File: config.mk
export PLATFORM = ihp-sg13g2
export DESIGN_NAME = regfile_ctrl
export DESIGN_NICKNAME = d
export VERILOG_FILES = /design/src/rtl/regfile_ctrl_pkg.sv /design/src/rtl/regfile_sel_decode.sv /design/src/rtl/regfile_ctrl.sv
export SDC_FILE = /design/constraint.sdc
export NUM_CORES = 1
export LEC_CHECK = 0
export BUFFER_PORTS_ARGS = -buffer_cell sg13g2_buf_2
export CORE_MARGIN = 35
export CORE_UTILIZATION = 50
export CTS_BUF_LIST = sg13g2_buf_2 sg13g2_buf_4 sg13g2_buf_8
export CTS_CLUSTER_DIAMETER = 30
export DETAILED_ROUTE_END_ITERATION = 10
export PLACE_DENSITY = 0.79
export SLEW_MARGIN = 20
export SYNTH_ARGS = -nofsm -noshare
export SYNTH_HDL_FRONTEND = slang
export SYNTH_SLANG_ARGS = --single-unit
File: constraint.sdc
create_clock -name Clock -period 1.8 [get_ports Clock]
set_input_delay 0.09 -clock Clock [delete_from_list [all_inputs] [get_ports Clock]]
set_output_delay 0.09 -clock Clock [all_outputs]
set_load 0.01 [all_outputs]
File: src/rtl/regfile_ctrl_pkg.sv
// rtl/regfile_ctrl_pkg.sv - shared op codes, FunSel codes, sequencer states and defaults for regfile_ctrl
package regfile_ctrl_pkg;

    typedef enum logic [2:0] {
        OP_NOP  = 3'b000,
        OP_LDI  = 3'b001,
        OP_MOV  = 3'b010,
        OP_INC  = 3'b011,
        OP_DEC  = 3'b100,
        OP_CLR  = 3'b101,
        OP_SWAP = 3'b110,
        OP_READ = 3'b111
    } op_e;

    typedef enum logic [2:0] {
        FS_DEC  = 3'b000,
        FS_INC  = 3'b001,
        FS_LOAD = 3'b010,
        FS_CLR  = 3'b011
    } funsel_e;

    typedef enum logic [2:0] {
        ST_IDLE = 3'd0,
        ST_EXEC = 3'd1,
        ST_SW1  = 3'd2,
        ST_SW2  = 3'd3,
        ST_SW3  = 3'd4,
        ST_DONE = 3'd5
    } state_e;

    localparam int         DEFAULT_DATA_W  = 16;
    localparam logic [2:0] DEFAULT_TMP_IDX = 3'd7;

    // A swap touching the temporary register would clobber its own staging value.
    function automatic logic swap_conflict(input logic [2:0] dst, input logic [2:0] src,
                                           input logic [2:0] tmp);
        return (dst == tmp) || (src == tmp);
    endfunction

endpackage

File: src/rtl/regfile_sel_decode.sv
// rtl/regfile_sel_decode.sv - index plus write strobe to active-low RegSel/ScrSel enable pair
module regfile_sel_decode (
    input  logic [2:0] i_idx,
    input  logic       i_we,
    output logic [3:0] o_reg_sel,
    output logic [3:0] o_scr_sel
);

    // Index 0 maps to bit 3 within each bank.
    always_comb begin
        o_reg_sel = 4'b1111;
        o_scr_sel = 4'b1111;
        if (i_we) begin
            if (i_idx[2]) begin
                o_scr_sel[2'd3 - i_idx[1:0]] = 1'b0;
            end else begin
                o_reg_sel[2'd3 - i_idx[1:0]] = 1'b0;
            end
        end
    end

endmodule

File: src/rtl/regfile_ctrl.sv
// rtl/regfile_ctrl.sv - command sequencer driving register-file controls; REGFILE_CTRL_PERF_EN adds CmdCount
module regfile_ctrl
    import regfile_ctrl_pkg::*;
#(
    parameter int         DATA_W  = DEFAULT_DATA_W,
    parameter logic [2:0] TMP_IDX = DEFAULT_TMP_IDX
) (
    input  logic              Clock,
    input  logic              Reset,
    input  logic              CmdValid,
    output logic              CmdReady,
    input  logic [2:0]        CmdOp,
    input  logic [2:0]        CmdDst,
    input  logic [2:0]        CmdSrc,
    input  logic [DATA_W-1:0] CmdImm,
    output logic              Done,
    output logic              Err,
    output logic [DATA_W-1:0] RdData,
    output logic [DATA_W-1:0] RF_I,
    output logic [2:0]        RF_FunSel,
    output logic [3:0]        RF_RegSel,
    output logic [3:0]        RF_ScrSel,
    output logic [2:0]        RF_OutASel,
    output logic [2:0]        RF_OutBSel,
    input  logic [DATA_W-1:0] RF_OutA
`ifdef REGFILE_CTRL_PERF_EN
    ,
    output logic [15:0]       CmdCount
`endif
);

    state_e            r_state;
    state_e            w_next;
    op_e               r_op;
    logic [2:0]        r_dst;
    logic [2:0]        r_src;
    logic [DATA_W-1:0] r_imm;
    logic [DATA_W-1:0] r_rd_data;
    logic              w_accept;
    logic              w_swap_go;
    logic              w_we;
    logic [2:0]        w_idx;
    funsel_e           w_funsel;

    assign CmdReady  = (r_state == ST_IDLE) && !Reset;
    assign w_accept  = CmdValid && CmdReady;
    assign w_swap_go = (op_e'(CmdOp) == OP_SWAP) && (CmdDst != CmdSrc)
                       && !swap_conflict(CmdDst, CmdSrc, TMP_IDX);

    always_ff @(posedge Clock) begin
        if (Reset) begin
            r_state <= ST_IDLE;
        end else begin
            r_state <= w_next;
        end
    end

    always_ff @(posedge Clock) begin
        if (Reset) begin
            r_op      <= OP_NOP;
            r_dst     <= '0;
            r_src     <= '0;
            r_imm     <= '0;
            r_rd_data <= '0;
        end else begin
            if (w_accept) begin
                r_op  <= op_e'(CmdOp);
                r_dst <= CmdDst;
                r_src <= CmdSrc;
                r_imm <= CmdImm;
            end
            if ((r_state == ST_EXEC) && (r_op == OP_READ)) begin
                r_rd_data <= RF_OutA;
            end
        end
    end

    // A valid swap skips EXEC so its three writes start right after acceptance.
    always_comb begin
        w_next = r_state;
        case (r_state)
            ST_IDLE: if (w_accept) w_next = w_swap_go ? ST_SW1 : ST_EXEC;
            ST_EXEC: w_next = ST_DONE;
            ST_SW1:  w_next = ST_SW2;
            ST_SW2:  w_next = ST_SW3;
            ST_SW3:  w_next = ST_DONE;
            ST_DONE: w_next = ST_IDLE;
            default: w_next = ST_IDLE;
        endcase
    end

    always_comb begin
        w_we       = 1'b0;
        w_idx      = r_dst;
        w_funsel   = FS_LOAD;
        RF_OutASel = 3'd0;
        RF_I       = '0;
        case (r_state)
            ST_EXEC: begin
                case (r_op)
                    OP_LDI:  begin w_we = 1'b1; RF_I = r_imm; end
                    OP_MOV:  begin w_we = 1'b1; RF_OutASel = r_src; RF_I = RF_OutA; end
                    OP_INC:  begin w_we = 1'b1; w_funsel = FS_INC; end
                    OP_DEC:  begin w_we = 1'b1; w_funsel = FS_DEC; end
                    OP_CLR:  begin w_we = 1'b1; w_funsel = FS_CLR; end
                    OP_READ: RF_OutASel = r_src;
                    default: ;
                endcase
            end
            ST_SW1: begin w_we = 1'b1; w_idx = TMP_IDX; RF_OutASel = r_src;   RF_I = RF_OutA; end
            ST_SW2: begin w_we = 1'b1; w_idx = r_src;   RF_OutASel = r_dst;   RF_I = RF_OutA; end
            ST_SW3: begin w_we = 1'b1; w_idx = r_dst;   RF_OutASel = TMP_IDX; RF_I = RF_OutA; end
            default: ;
        endcase
    end

    assign RF_FunSel  = w_funsel;
    assign RF_OutBSel = r_dst;
    assign RdData     = r_rd_data;
    assign Done       = (r_state == ST_DONE);
    assign Err        = Done && (r_op == OP_SWAP) && swap_conflict(r_dst, r_src, TMP_IDX);

    // Reset gates the strobe so an aborted command cannot land a write on the reset edge.
    regfile_sel_decode u_sel_decode (
        .i_idx     (w_idx),
        .i_we      (w_we && !Reset),
        .o_reg_sel (RF_RegSel),
        .o_scr_sel (RF_ScrSel)
    );

`ifdef REGFILE_CTRL_PERF_EN
    logic [15:0] r_cmd_count;

    always_ff @(posedge Clock) begin
        if (Reset) begin
            r_cmd_count <= '0;
        end else if (Done && !Err && (r_cmd_count != 16'hFFFF)) begin
            r_cmd_count <= r_cmd_count + 16'd1;
        end
    end

    assign CmdCount = r_cmd_count;
`endif

endmodule

# Yosys cells after proc, flatten, opt, wreduce, memory -nomap -nowiden
# Cells that the tools add are included.
[word_totals]
reg_bits = 44
latch_bits = 0
ram_bits = 0
rom_bits = 0
out_inout_bits = 52
wordCells = 65
n_memories = 0
[classes]
add_sub_neg = 1
n_mul = 0
div_mod_pow = 0
order_cmp = 2
n_eq_ne = 19
n_shift = 0
muxes = 18
n_bitwise = 1
n_reduce_logical = 18
[ops]
columns = ["operator", "count"]
rows = [
  ["one-hot mux 16 bit (2 select lines)", 2],
  ["== test 3 bit (second input constant)", 11],
  ["one-hot mux 3 bit (4 select lines)", 2],
  ["2-to-1 mux 4 bit", 4],
  ["== test 3 x 2 -> 1 bit (second input constant)", 4],
  ["logical AND 1 bit", 9],
  ["== test 3 x 1 -> 1 bit (second input constant)", 2],
  ["2-to-1 mux 3 bit", 2],
  ["one-hot mux 2 bit (3 select lines)", 1],
  ["one-hot mux 3 bit (2 select lines)", 1],
  ["OR reduction 5 bit", 1],
  ["2-to-1 mux 2 bit", 2],
  ["inverter 4 bit", 1],
  ["OR reduction 2 bit", 2],
  ["zero test 3 bit", 1],
  ["less-than comparator 2 x 3 -> 1 bit (second input constant)", 1],
  ["inequality test 3 bit", 1],
  ["OR reduction 3 bit", 1],
  ["demux 1 bit (select 2 bit)", 1],
  ["greater-or-equal comparator 2 x 1 -> 1 bit (second input constant)", 1],
  ["zero test 1 bit", 2],
  ["logical OR 1 bit", 2],
  ["2-to-1 mux 1 bit", 2],
  ["inequality test 2 bit (second input constant)", 1],
  ["2 further kinds", 2],
]

# Longest topological paths before layout
# Gate-level depths: netlist of the first run.
[logic_depth]
word_depth = 10
mapped_depth = 7

# Hierarchy
# From an unflattened synthesis of the first run, not the netlist that was laid out.
[hier_totals]
cells_unflattened = 320
area_unflattened_um2 = 4604.9
[modules_own_cells]
columns = ["mod", "instances", "cells_per_inst", "area_per_inst_um2", "seq_area_each_um2"]
rows = [
  ["regfile_ctrl", 1, 308, 4497.9, 2155.5],
  ["regfile_sel_decode", 1, 12, 107.0, 0.0],
]

# Worst setup path before layout of the first run
# No wires, ideal clock.
[synth_path]
path_kind = "reg2reg"
start = "reg r_state[2]"
end = "reg r_dst[0] (netlist: RF_OutBSel[0])"
setup_time_ns = 0.119
arrival_ns = 0.958
path_slack_ns = 0.723
path_stages_with_launch = 8
n_path_buf = 3
cell_sequence = "dfrbpq_1 -> buf_8 -> nor4_1 -> and2_1 -> buf_8 -> buf_8 -> nor3_1 -> a21o_1"
[synth_via]
elab_chain_cells = 3
[synth_rtl]
columns = ["element", "line", "text"]
rows = [
  ["start, declared", "regfile_ctrl.sv:32", "state_e r_state;"],
  ["start signal, assigned", "regfile_ctrl.sv:54", "r_state <= w_next;"],
  ["zero test 3 bit", "regfile_ctrl.sv:45", "assign CmdReady = (r_state == ST_IDLE) && !Reset;"],
  ["logical AND 1 bit", "regfile_ctrl.sv:45", ""],
  ["named net CmdReady", "regfile_ctrl.sv:11", "output logic CmdReady,"],
  ["logical AND 1 bit", "regfile_ctrl.sv:46", "assign w_accept = CmdValid && CmdReady;"],
  ["end signal, assigned", "regfile_ctrl.sv:68", "r_dst <= CmdDst;"],
  ["end, declared", "regfile_ctrl.sv:35", "logic [2:0] r_dst;"],
]
# The timed path passes the listed nets, and every way through them passes these cells.
# A chain may end at the register's enable or synchronous reset.

# Worst setup path in the final report of the first run
[layout_path]
start = "reg r_state[1]"
end = "out RF_ScrSel[0]"
[layout_via]
elab_chain_cells = 10
word_cells_on_any_way = 17
classes_between = "add/sub: 1; order compare: 2; eq/ne: 4; mux: 6; bitwise: 1; reduce/logical: 3"
[layout_rtl]
columns = ["element", "line", "text"]
rows = [
  ["== test 3 x 2 -> 1 bit", "regfile_ctrl.sv:98", "case (r_state)"],
  ["one-hot mux 3 bit (2 select lines)", "regfile_ctrl.sv:98", ""],
  ["subtractor 2 bit", "regfile_sel_decode.sv:15", "o_scr_sel[2'd3 - i_idx[1:0]] = 1'b0;"],
  ["less-than comparator 2 x 3 -> 1 bit (implied by the code) or greater-or-equal comparator 2 x 1 -> 1 bit (tied branches)", "regfile_sel_decode.sv:15", ""],
  ["logical AND 1 bit (implied by the code)", "regfile_sel_decode.sv:15", ""],
  ["2-to-1 mux 1 bit (implied by the code)", "regfile_sel_decode.sv:15", ""],
  ["demux 1 bit (select 2 bit)", "regfile_sel_decode.sv:15", ""],
  ["inverter 4 bit (no line)", "--", ""],
  ["2-to-1 mux 4 bit", "regfile_sel_decode.sv:14", "if (i_idx[2]) begin"],
  ["2-to-1 mux 4 bit *", "regfile_sel_decode.sv:13", "if (i_we) begin"],
  ["end, declared", "regfile_ctrl.sv:22", "output logic [3:0] RF_ScrSel,"],
]
# Mark *: on every way between the ends. The rest lies on a longest branch, timed or not.

==> insert_results.sql, run 1 <==
INSERT INTO impl_metrics (metric_group, metric, value, unit) VALUES
('floorplanning', 'dieArea', '0.0282', 'mm^2'),
('global_route', 'groute.usage.overall', '5.61', '%'),
('placement', 'routabilityCongestion', '0.514', ''),
('setup_path', 'timing.critical_path.slowest_stage_cell', 'sg13g2_nor2b_1', ''),
('finish', 'antenna_cells', '0', ''),
('setup_path', 'cp.arrival', '1.54', 'ns'),
('setup_path', 'critical_path.max_stage_delay', '0.31', 'ns'),
('sta', 'timing.final.crit_period', '1.63', 'ns'),
('status', 'run_status', 'completed', ''),
('clocking', 'cts_sinks', '44', ''),
('setup_path', 'worstPathMaxFanout', '8', ''),
('job', 'max_cap_viol_count', '0', ''),
('sta', 'hold-worst-slack', '0.0188', 'ns'),
('detailed_routing', 'detail_route.iter0.violations', '201', ''),
('detailed_routing', 'drc', '0', ''),
('finish', 'fill_count', '518', ''),
('global_route', 'grt_pass1_vias', '2625', ''),
('power_and_ir_drop', 'vdd.ir_drop.worst', '4.95', 'mV'),
('floorplanning', 'core_area', '0.00925', 'mm^2'),
('detailed_routing', 'routed_wire_length', '12100', 'um'),
('sta', 'fanout_violations', '0', ''),
('setup_path', 'path_class', 'reg -> out', ''),
('detailed_routing', 'detailroute.via_count', '2566', ''),
('global_route', 'largest_net_degree_at_the_start_of_global_routing', '9', ''),
('clocking', 'tritoncts.num_buffers', '9', ''),
('detailed_routing', 'route.layer.metal2.wl', '6440', 'um'),
('finish', 'utilization', '64.7', '%'),
('placement', 'place.port_buffers', '94', ''),
('global_route', 'gr-max-usage-layer', 'Metal2', ''),
('clocking', 'clkLatencyLatePin', '0.23', 'ns'),
('synthesis', 'post_synth_num_cell_types', '32', ''),
('floorplanning', 'fp.dieW', '168', 'um'),
('sta', 'finalSetupViolations', '0', ''),
('power_and_ir_drop', 'p_leak', '224', 'nW'),
('clocking', 'max_clock_buf_depth', '2', ''),
('clocking', 'tritoncts_clock_tree', 'done', ''),
('sta', 'period_share', '90.8', '%'),
('synthesis', 'syn_inst', '326', ''),
('synthesis', 'ys_dominant_reg_cell', 'sg13g2_dfrbpq_1', ''),
('global_route', 'grt_first_pass_wirelength', '17600', 'um'),
('global_route', 'initial_antenna_violation_count', '0', ''),
('clocking', 'clock_pin_slew_on_the_worst_setup_and_hold_paths', '0.05', 'ns'),
('floorplanning', 'floorplan.initialDensity', '51.9', '%'),
('placement', 'detailed_place.area', '0.00582', 'mm^2'),
('synthesis', 'synth_seq_area_share', '44.9', '%'),
('floorplanning', 'floorplan.tapcells', '0', ''),
('finish', 'drive_gt1_share', '22.5', '%'),
('sta', 'unrepaired_setup_endpoints_after_global_routing', 'false', ''),
('detailed_routing', 'vias_per_cell', '5.35', ''),
('finish', 'final_nets', '522', ''),
('floorplanning', 'die_height', '168', 'um'),
('sta', 'worst_rel_slew_slack', '86.2', '%'),
('placement', 'hpwl', '10200', 'um'),
('finish', 'most-common-layout-cells', '95 x sg13g2_buf_2, 54 x sg13g2_nand2_1, 46 x sg13g2_nand2b_1', ''),
('sta', 'slew_viol_final', '0', ''),
('setup_path', 'critPathRequiredTime', '1.71', 'ns'),
('sta', 'fin_clk_skew', '0.00711', 'ns'),
('setup_path', 'r2r.worst_path.cells', '7', ''),
('floorplanning', 'core.rowCount', '25', ''),
('detailed_routing', 'routed-wl-metal3', '5390', 'um'),
('sta', 'timing.setup.tns', '0', 'ns'),
('finish', 'post-route-cell-area', '0.00599', 'mm^2'),
('detailed_routing', 'wl_metal4', '255', 'um'),
('sta', 'timing_worst_slew_pin_value', '0.345', 'ns'),
('detailed_routing', 'routedWlPerCell', '25.2', 'um'),
('detailed_routing', 'drt_pre_antenna_iters', '4', ''),
('clocking', 'clock_tree.htree_level_count', '3', ''),
('finish', 'layout.cells.most_common', 'sg13g2_buf_2', ''),
('synthesis', 'yosys_warns', '1', ''),
('floorplanning', 'ios', '96', ''),
('synthesis', 'register_bit_total_from_synthesis', '44', '');
[per-layer routing]
metal | share of wire, % | up-vias
Metal1 | - | 1360
Metal2 | 53 | 1145
Metal3 | 45 | 61
Metal4 | 2.1 | 0
Metal5 | 0 | -
[stage by stage]
step	instances	total power, mW	worst slack, ns
2_1_floorplan	369	2.09	0.723
3_3_place_gp	466	2.27	0.520
3_5_place_dp	466	2.29	0.405
4_1_cts	480	2.71	0.160
5_1_grt	480	2.82	0.0366
6_report	480	2.70	0.166
[cell type report]
class	instances	area, um^2	share of cell area [%]
Inverter	26	142	2.36
Timing Repair Buffer	120	1050	17.6
Multi-Input combinational cell	232	2160	36.1
Sequential cell	44	2160	36.0
Tie cell	45	327	5.45
Clock inverter	4	21.8	0.363
Clock buffer	9	131	2.18
[sequential cells by signal (all words and copies together) (netlist names)]
name        count
RF_OutBSel      3
r_state         3
RdData         16
r_imm          16
r_src           3
r_op            3
[what timing repair did]
item	4_1_cts	5_1_grt
hold buffers	1	0
endpoints found under the hold margin	1	0
endpoints found under the setup margin	0	0
gates resized for setup	0	0
setup buffers	0	0
[cells by family (layout without fill, tap and decap cells)]
family	Yosys count	in the layout	share of synthesized area, %
AND/OR/NAND/NOR	148	148	26.6
AO/OA/AOI/OAI	74	74	15.1
buffers and inverters	48	159	9.82
flip-flops	44	44	44.9
XOR/XNOR	6	6	1.81
multiplexers	4	4	1.51
other	2	45	0.302
[cell usage after synthesis, drive strengths merged (2+ instances only)]
cell type / count / area [um^2]
nand2: 55 / 403
nand2b: 47 / 432
dfrbpq: 44 / 2160
o21ai: 39 / 354
inv: 26 / 142
a21oi: 22 / 205
buf: 22 / 330
nor3: 13 / 118
a21o: 10 / 127
nand3: 9 / 81.6
nor2: 6 / 43.5
nor2b: 6 / 54.4
nor4: 5 / 65.3
xnor2: 5 / 72.6
mux2: 4 / 72.6
a221oi: 2 / 29.0
and2: 2 / 18.1
and4: 2 / 29.0
[worst paths after layout]
kind / from / end / slack [ns]
worst max-delay path: r_state[1] / RF_ScrSel[0] / 0.17
worst min-delay path: CmdImm[4] / r_imm[4] / 0.02
worst min register to register: r_imm[12] / r_imm[12] / 0.31
worst max register to register: r_state[2] / r_imm[10] / 0.39
[critical path, delay by kind of cell, from the launching register on]
kind                   cells  cell delay (ns)
AND/OR/NAND/NOR            3             0.58
flip-flops                 1             0.22
buffers and inverters      2             0.27
multiplexers               1             0.25
[power breakdown]
part | switching [mW] | internal, mW
sequential | 0.0785 | 1.49
combinational | 0.405 | 0.300
clock | 0.229 | 0.191
Note: power is estimated with default switching activity, not from simulation.
==> run 2, diff against run 1 <==
--- a/config.mk
+++ b/config.mk
@@ -5,13 +5,14 @@
 export SDC_FILE = /design/constraint.sdc
 export NUM_CORES = 1
 export LEC_CHECK = 0
+export ABC_AREA = 1
 export BUFFER_PORTS_ARGS = -buffer_cell sg13g2_buf_2
 export CORE_MARGIN = 35
 export CORE_UTILIZATION = 50
 export CTS_BUF_LIST = sg13g2_buf_2 sg13g2_buf_4 sg13g2_buf_8
 export CTS_CLUSTER_DIAMETER = 30
 export DETAILED_ROUTE_END_ITERATION = 10
-export PLACE_DENSITY = 0.79
+export PLACE_DENSITY = 0.8
 export SLEW_MARGIN = 20
 export SYNTH_ARGS = -nofsm -noshare
 export SYNTH_HDL_FRONTEND = slang
==> run 2 against run 1 <==
Clock power is 2% lower; critical path depth up 2; power down 15%; global-route usage increased by 0.32 points; largest power group unchanged; combinational power down 42%; largest cell class is now flip-flops and latches; cell area is 2.5% lower; highest routed layer unchanged; non-clock buffer count fell by 2.
==> insert_results.sql, run 2 <==
INSERT INTO impl_metrics (metric_group, metric, value, unit) VALUES
('detailed_routing', 'vias_per_cell', '5.20', ''),
('clocking', 'clk_root_buffer_cell', 'sg13g2_buf_4', ''),
('global_route', 'grt_overflow_total', '0', ''),
('floorplanning', 'core.rowCount', '24', ''),
('power_and_ir_drop', 'vdd.ir_drop.worst', '5.66', 'mV'),
('setup_path', 'path_class', 'reg -> out', ''),
('setup_path', 'critical_path.max_stage_delay', '0.22', 'ns'),
('synthesis', 'synth_mux_area_share', '0', '%'),
('setup_path', 'critPathRequiredTime', '1.71', 'ns'),
('setup_path', 'worstSetupEndpointType', 'output pin', ''),
('sta', 'timing.final.crit_period', '1.59', 'ns'),
('synthesis', 'ys_dominant_reg_cell', 'sg13g2_dfrbpq_1', ''),
('setup_path', 'cpMostUsedCell', 'sg13g2_buf_1', ''),
('synthesis', 'syn_inst', '327', ''),
('floorplanning', 'floorplan.initialDensity', '52.3', '%'),
('detailed_routing', 'detail_route.iter0.violations', '182', ''),
('synthesis', 'synth-xor-area-share', '0.971', '%'),
('clocking', 'clkLatencyLatePin', '0.22', 'ns'),
('floorplanning', 'fp.dieW', '165', 'um'),
('clocking', 'cts_sinks', '44', ''),
('hold_path', 'worst_hold_path_type', 'in -> reg', ''),
('setup_path', 'worstSetupStartpointType', 'flip-flop', ''),
('placement', 'number_of_cells_after_detailed_placement', '471', ''),
('sta', 'unrepaired_setup_endpoints_after_global_routing', 'false', ''),
('global_route', 'grt_first_pass_wirelength', '17400', 'um'),
('setup_path', 'r2r-start', 'r_state[1]', ''),
('detailed_routing', 'drt_pre_antenna_iters', '4', ''),
('sta', 'fanout_violations', '0', ''),
('finish', 'layout.cells.most_common', 'sg13g2_buf_2', ''),
('finish', 'antenna_cells', '0', ''),
('finish', 'final_nets', '527', ''),
('setup_path', 'cp.arrival', '1.50', 'ns'),
('synthesis', 'synthDominantCellAreaShare', '48.1', '%'),
('floorplanning', 'dieArea', '0.0271', 'mm^2'),
('setup_path', 'critical_path_cell_list', 'inv_1 -> nand3_1 -> nor2_1 -> nor2_2 -> buf_1 -> buf_1 -> o21ai_1 -> buf_2', ''),
('setup_path', 'worstPathMaxFanout', '8', ''),
('clocking', 'clock_pin_slew_on_the_worst_setup_and_hold_paths', '0.05', 'ns'),
('status', 'run_status', 'completed', ''),
('placement', 'place.port_buffers', '94', ''),
('detailed_routing', 'drc', '0', ''),
('power_and_ir_drop', 'p_leak', '196', 'nW'),
('synthesis', 'synth.top_cells.by_area', 'sg13g2_dfrbpq_1 48%, sg13g2_o21ai_1 12%, sg13g2_inv_1 8.3%', ''),
('sta', 'finalSetupViolations', '0', ''),
('placement', 'routabilityCongestion', '0.543', ''),
('finish', 'drive_gt1_share', '25.4', '%'),
('global_route', 'grt_pass1_vias', '2543', ''),
('clocking', 'postCtsSetupRepairBufs', '0', ''),
('floorplanning', 'core_area', '0.00858', 'mm^2'),
('sta', 'timing.setup.tns', '0', 'ns'),
('sta', 'period_share', '88.6', '%'),
('clocking', 'tritoncts_clock_tree', 'done', ''),
('synthesis', 'synth_compound_gate_area_share', '18.7', '%'),
('placement', 'hpwl', '10200', 'um'),
('detailed_routing', 'detailroute.via_count', '2521', ''),
('sta', 'setup_ws', '0.206', 'ns'),
('hold_path', 'holdPathStages', '3', ''),
('synthesis', 'synth.cells.most_frequent', '68 x sg13g2_inv_1, 58 x sg13g2_o21ai_1, 44 x sg13g2_dfrbpq_1, 32 x sg13g2_a21oi_1, 29 x sg13g2_nand3_1', ''),
('sta', 'maximum_frequency_from_static_timing_analysis', '627', 'MHz'),
('finish', 'finish.cell_count_without_fillers', '485', ''),
('detailed_routing', 'routed_wire_length', '11900', 'um'),
('synthesis', 'synth_seq_area_share', '48.1', '%'),
('synthesis', 'register_bit_total_from_synthesis', '44', ''),
('floorplanning', 'floorplan.tapcells', '0', ''),
('setup_path', 'worst_setup_path_startpoint', 'r_state[1]', ''),
('synthesis', 'syn-mean-instance-area', '13.7', 'um^2'),
('detailed_routing', 'routedWlPerCell', '24.5', 'um'),
('sta', 'timing.final.hold_violations', '0', ''),
('power_and_ir_drop', 'power.density', '394', 'mW/mm^2'),
('sta', 'worst_rel_slew_slack', '90.3', '%'),
('finish', 'synthesis_to_finish_area_growth', '30.3', '%'),
('global_route', 'initial_antenna_violation_count', '0', ''),
('finish', 'utilization', '68.1', '%'),
('placement', 'dp_slack', '0.464', 'ns'),
('job', 'max_cap_viol_count', '0', ''),
('setup_path', 'timing.critical_path.slowest_stage_cell', 'sg13g2_dfrbpq_1', ''),
('floorplanning', 'ios', '96', ''),
('floorplanning', 'die_height', '165', 'um'),
('global_route', 'largest_net_degree_at_the_start_of_global_routing', '9', ''),
('detailed_routing', 'ant_nets', '0', ''),
('sta', 'timing_worst_slew_pin_value', '0.244', 'ns'),
('synthesis', 'post_synth_num_cell_types', '23', ''),
('clocking', 'tritoncts.num_buffers', '9', ''),
('clocking', 'max_clock_buf_depth', '2', ''),
('synthesis', 'yosys_warns', '1', ''),
('finish', 'most-common-layout-cells', '94 x sg13g2_buf_2, 72 x sg13g2_inv_1, 58 x sg13g2_o21ai_1', ''),
('synthesis', 'largest_family_of_logic_cells_by_synthesized_area', 'simple AND/OR/NAND/NOR gates', ''),
('global_route', 'groute.usage.overall', '5.92', '%'),
('sta', 'slew_viol_final', '0', ''),
('synthesis', 'yosysMostFrequentCell', 'sg13g2_inv_1', ''),
('synthesis', 'synth-simple-area-share', '20.1', '%'),
('setup_path', 'r2r.worst_path.cells', '8', ''),
('sta', 'fin_clk_skew', '0.00753', 'ns'),
('synthesis', 'synth_cell_area', '0.00448', 'mm^2'),
('clocking', 'clock_tree.htree_level_count', '3', ''),
('hold_path', 'hold_start', 'CmdImm[12]', ''),
('synthesis', 'synth_largest_area_cell', 'sg13g2_dfrbpq_1', '');
[run 2: changes by cell type after synthesis, sizes merged, moves of 9 or more]
cell	change
nand2	-16
inv	+44
o21ai	+19
nand3	+20
nand2b	-45
a21o	-10
a21oi	+10
nor2	+9
[run 2: power breakdown]
group          internal [mW]  switching, mW
clock                  0.191          0.220
sequential              1.43         0.0484
combinational          0.153          0.258
total                   1.77          0.526
[run 2: layout make-up]
class	count	area [um^2]
clock buffers	9	131
clock inverters	4	21.8
fillers	467	2740
inverters	70	388
multi-input cells	195	1780
flip-flops and latches	44	2160
tie cells	45	327
repair buffers	118	1040
[run 2: kinds of logic after synthesis]
| kind of cell | count (synthesis) |
|---|---|
| AOI/OAI and AO/OA | 92 |
| xor gates and xnor gates | 3 |
| buffers and inverters | 86 |
| DFF | 44 |
| other | 2 |
| and+or+nand+nor | 100 |
[run 2: layer usage]
| layer | vias up | GRT usage (%) | wire (um) |
|---|---|---|---|
| Metal4 | 0 | 0.350 | 758 |
| Metal3 | 55 | 8.85 | 4920 |
| Metal5 | - | 0 | 0 |
| Metal2 | 1103 | 15.2 | 6220 |
| Metal1 | 1363 | - | - |
[run 2: stage by stage]
step	cell area (um^2)	hold slack, ns	power, mW
floorplan	4800	0.143	1.72
global placement	5670	0.228	1.90
detailed placement	5670	0.240	1.91
CTS	5830	0.000253	2.31
global route	5840	0.0107	2.40
finish	5840	0.0369	2.30
[run 2: path summary, 6_finish.rpt]
| path | end | slack, ns |
|---|---|---|
| hold reg to reg | RdData[15] | 0.29 |
| setup / recovery | RF_I[10] | 0.21 |
| setup reg to reg | RdData[10] | 0.49 |
| hold / removal | r_imm[12] | 0.04 |
[run 2: critical path: cells and delay by family, from the launching register on]
family	cells	cell delay, ns
and+or+nand+nor	3	0.48
AOI/OAI and AO/OA	1	0.11
DFF	1	0.22
buffers and inverters	4	0.46
[run 2: what timing repair did]
action | in CTS | in global routing
resized for setup | 0 | 0
hold endpoints to repair | 0 | 1
hold buffers | 0 | 1
==> run 3, diff against run 2 <==
--- a/config.mk
+++ b/config.mk
@@ -5,14 +5,13 @@
 export SDC_FILE = /design/constraint.sdc
 export NUM_CORES = 1
 export LEC_CHECK = 0
-export ABC_AREA = 1
 export BUFFER_PORTS_ARGS = -buffer_cell sg13g2_buf_2
-export CORE_MARGIN = 35
+export CORE_MARGIN = 18
 export CORE_UTILIZATION = 50
 export CTS_BUF_LIST = sg13g2_buf_2 sg13g2_buf_4 sg13g2_buf_8
 export CTS_CLUSTER_DIAMETER = 30
 export DETAILED_ROUTE_END_ITERATION = 10
-export PLACE_DENSITY = 0.8
+export PLACE_DENSITY = 0.79
 export SLEW_MARGIN = 20
 export SYNTH_ARGS = -nofsm -noshare
 export SYNTH_HDL_FRONTEND = slang
==> run 3 against run 2 <==
Fmax is 2.2% higher; critical path type unchanged; non-clock buffer count is 5 higher; first-iteration DRC count decreased by 21%; setup slack better by 0.034 ns.
==> insert_results.sql, run 3 (synthesis results as in run 1) <==
INSERT INTO impl_metrics (metric_group, metric, value, unit) VALUES
('floorplanning', 'core.rowCount', '25', ''),
('detailed_routing', 'routed_wire_length', '10500', 'um'),
('floorplanning', 'floorplan.tapcells', '0', ''),
('global_route', 'initial_antenna_violation_count', '0', ''),
('global_route', 'grt_first_pass_wirelength', '15800', 'um'),
('placement', 'hpwl', '8600', 'um'),
('setup_path', 'worst_r2r_setup_slack', '0.44', 'ns'),
('sta', 'fanout_violations', '0', ''),
('floorplanning', 'floorplan.initialDensity', '52.2', '%'),
('detailed_routing', 'detail_route.iter0.violations', '143', ''),
('sta', 'unrepaired_setup_endpoints_after_global_routing', 'false', ''),
('finish', 'final_nets', '525', ''),
('global_route', 'grt_pass1_vias', '2569', ''),
('setup_path', 'worstPathMaxFanout', '8', ''),
('sta', 'timing.final.hold_violations', '0', ''),
('detailed_routing', 'ant_nets', '0', ''),
('setup_path', 'timing.critical_path.slowest_stage_cell', 'sg13g2_nor3_1', ''),
('finish', 'most-common-layout-cells', '95 x sg13g2_buf_2, 54 x sg13g2_nand2_1, 46 x sg13g2_nand2b_1', ''),
('detailed_routing', 'drt_pre_antenna_iters', '4', ''),
('hold_path', 'worst_hold_path_type', 'in -> reg', ''),
('floorplanning', 'fp.dieW', '134', 'um'),
('clocking', 'cts_sinks', '44', ''),
('floorplanning', 'dieArea', '0.0180', 'mm^2'),
('finish', 'fill_count', '522', ''),
('setup_path', 'cp.arrival', '1.47', 'ns'),
('sta', 'maximum_frequency_from_static_timing_analysis', '641', 'MHz'),
('sta', 'fin_clk_skew', '0.00871', 'ns'),
('clocking', 'clock_pin_slew_on_the_worst_setup_and_hold_paths', '0.05', 'ns'),
('power_and_ir_drop', 'power.density', '445', 'mW/mm^2'),
('setup_path', 'critical_path.top_delay_family', 'buffers and inverters', ''),
('detailed_routing', 'drc', '0', ''),
('finish', 'regArea', '0.00216', 'mm^2'),
('finish', 'synthesis_to_finish_area_growth', '25.3', '%'),
('setup_path', 'critical_path.max_stage_delay', '0.33', 'ns'),
('floorplanning', 'ios', '96', ''),
('setup_path', 'critical_path_cell_list', 'inv_1 -> nor3_1 -> a21oi_2 -> buf_1 -> o21ai_1 -> buf_2', ''),
('setup_path', 'worstSetupEndpointType', 'output pin', ''),
('clocking', 'clock_tree.htree_level_count', '3', ''),
('clocking', 'clkLatencyLatePin', '0.23', 'ns'),
('job', 'max_cap_viol_count', '0', ''),
('finish', 'multiInputGateArea', '0.00216', 'mm^2'),
('finish', 'drive_gt1_share', '22.6', '%'),
('setup_path', 'worstSetupStartpointType', 'flip-flop', ''),
('detailed_routing', 'detailroute.via_count', '2527', ''),
('status', 'run_status', 'completed', ''),
('setup_path', 'worstPathBufferInverterCount', '3', ''),
('finish', 'post-route-cell-area', '0.00602', 'mm^2'),
('sta', 'worst_rel_slew_slack', '85.5', '%'),
('sta', 'timing_worst_slew_pin_value', '0.364', 'ns'),
('sta', 'slew_viol_final', '0', ''),
('clocking', 'tritoncts_clock_tree', 'done', ''),
('detailed_routing', 'vias_per_cell', '5.23', ''),
('floorplanning', 'core_area', '0.00921', 'mm^2'),
('power_and_ir_drop', 'p_leak', '219', 'nW'),
('setup_path', 'critPathRequiredTime', '1.71', 'ns'),
('floorplanning', 'die_height', '134', 'um'),
('global_route', 'largest_net_degree_at_the_start_of_global_routing', '9', ''),
('placement', 'routabilityCongestion', '0.505', ''),
('sta', 'period_share', '86.6', '%'),
('sta', 'timing.final.crit_period', '1.56', 'ns'),
('power_and_ir_drop', 'vdd.ir_drop.worst', '7.15', 'mV'),
('clocking', 'clk_root_buffer_cell', 'sg13g2_buf_4', ''),
('finish', 'layout.cells.most_common', 'sg13g2_buf_2', ''),
('placement', 'place.port_buffers', '94', ''),
('sta', 'timing.setup.tns', '0', 'ns'),
('placement', 'detailed_place.area', '0.00585', 'mm^2'),
('clocking', 'max_clock_buf_depth', '2', ''),
('power_and_ir_drop', 'finalPower', '2.68', 'mW'),
('global_route', 'groute.usage.overall', '7.89', '%'),
('detailed_routing', 'routedWlPerCell', '21.7', 'um'),
('finish', 'antenna_cells', '0', ''),
('setup_path', 'path_class', 'reg -> out', ''),
('clocking', 'tritoncts.num_buffers', '9', ''),
('global_route', 'grt_overflow_total', '0', ''),
('sta', 'finalSetupViolations', '0', '');
-- run 3: changes by cell type in the layout (fill, tap and decap cells not counted), sizes merged, moves of 6 or more --
cell and change:
nand2b +45, inv -44, nand3 -20, o21ai -19, nand2 +16, a21o +10
a21oi -10, nor2 -9, nand4 -8, nor3 +8, nor2b +6
-- run 3: per-layer routing --
| metal | vias up | GRT usage [%] | share of wire, % | wire, um |
|---|---|---|---|---|
| Metal4 | 0 | 0 | 2.0 | 213 |
| Metal3 | 50 | 12.1 | 43 | 4500 |
| Metal2 | 1106 | 20.5 | 55 | 5780 |
| Metal1 | 1371 | - | - | - |
| Metal5 | - | 0 | 0 | 0 |
-- run 3: area by class of cell --
cell class | instances | area share [%]
Clock buffer | 9 | 2.17
Tie cell | 45 | 5.42
Clock inverter | 4 | 0.362
Multi-Input combinational cell | 232 | 35.9
Sequential cell | 44 | 35.8
Inverter | 26 | 2.35
Timing Repair Buffer | 123 | 18.0
-- run 3: worst register-to-register path, stage delays in order, from the launching register on --
cell and delay [ns]:
sg13g2_dfrbpq_1 0.26, sg13g2_nor2b_1 0.24, sg13g2_and4_1 0.30, sg13g2_buf_4 0.15
sg13g2_buf_1 0.14, sg13g2_nand2b_1 0.10, sg13g2_a21oi_1 0.06
-- run 3: final timing paths --
path              startpoint   endpoint  cells past startpoint
setup / recovery  r_state[2]    RF_I[1]                      6
hold / removal     CmdImm[0]   r_imm[0]                      3
setup reg to reg  r_state[0]  RdData[9]                      6
hold reg to reg     r_imm[6]   r_imm[6]                      2
-- run 3: metrics by stage --
stage,worst slack (ns),std cells,hold slack (ns),utilization [%]
3_3_place_gp,0.515,469,0.252,63.5
6_report,0.240,483,0.0152,65.4
4_1_cts,0.250,482,0.00598,65.2
2_1_floorplan,0.723,369,0.186,-
3_5_place_dp,0.477,469,0.255,63.5
5_1_grt,0.0514,483,0.000473,65.4
-- run 3: what timing repair did --
item                                    in CTS  in global routing
setup buffers                                0                  0
endpoints found under the hold margin        0                  1
hold buffers                                 0                  1
endpoints found under the setup margin       0                  0
gates resized for setup                      0                  0
-- run 3: power by group --
part           total (mW)  internal, mW  switching, mW
combinational       0.688         0.302          0.387
clock               0.415         0.191          0.224
sequential           1.57          1.49         0.0814
total                2.68          1.98          0.693
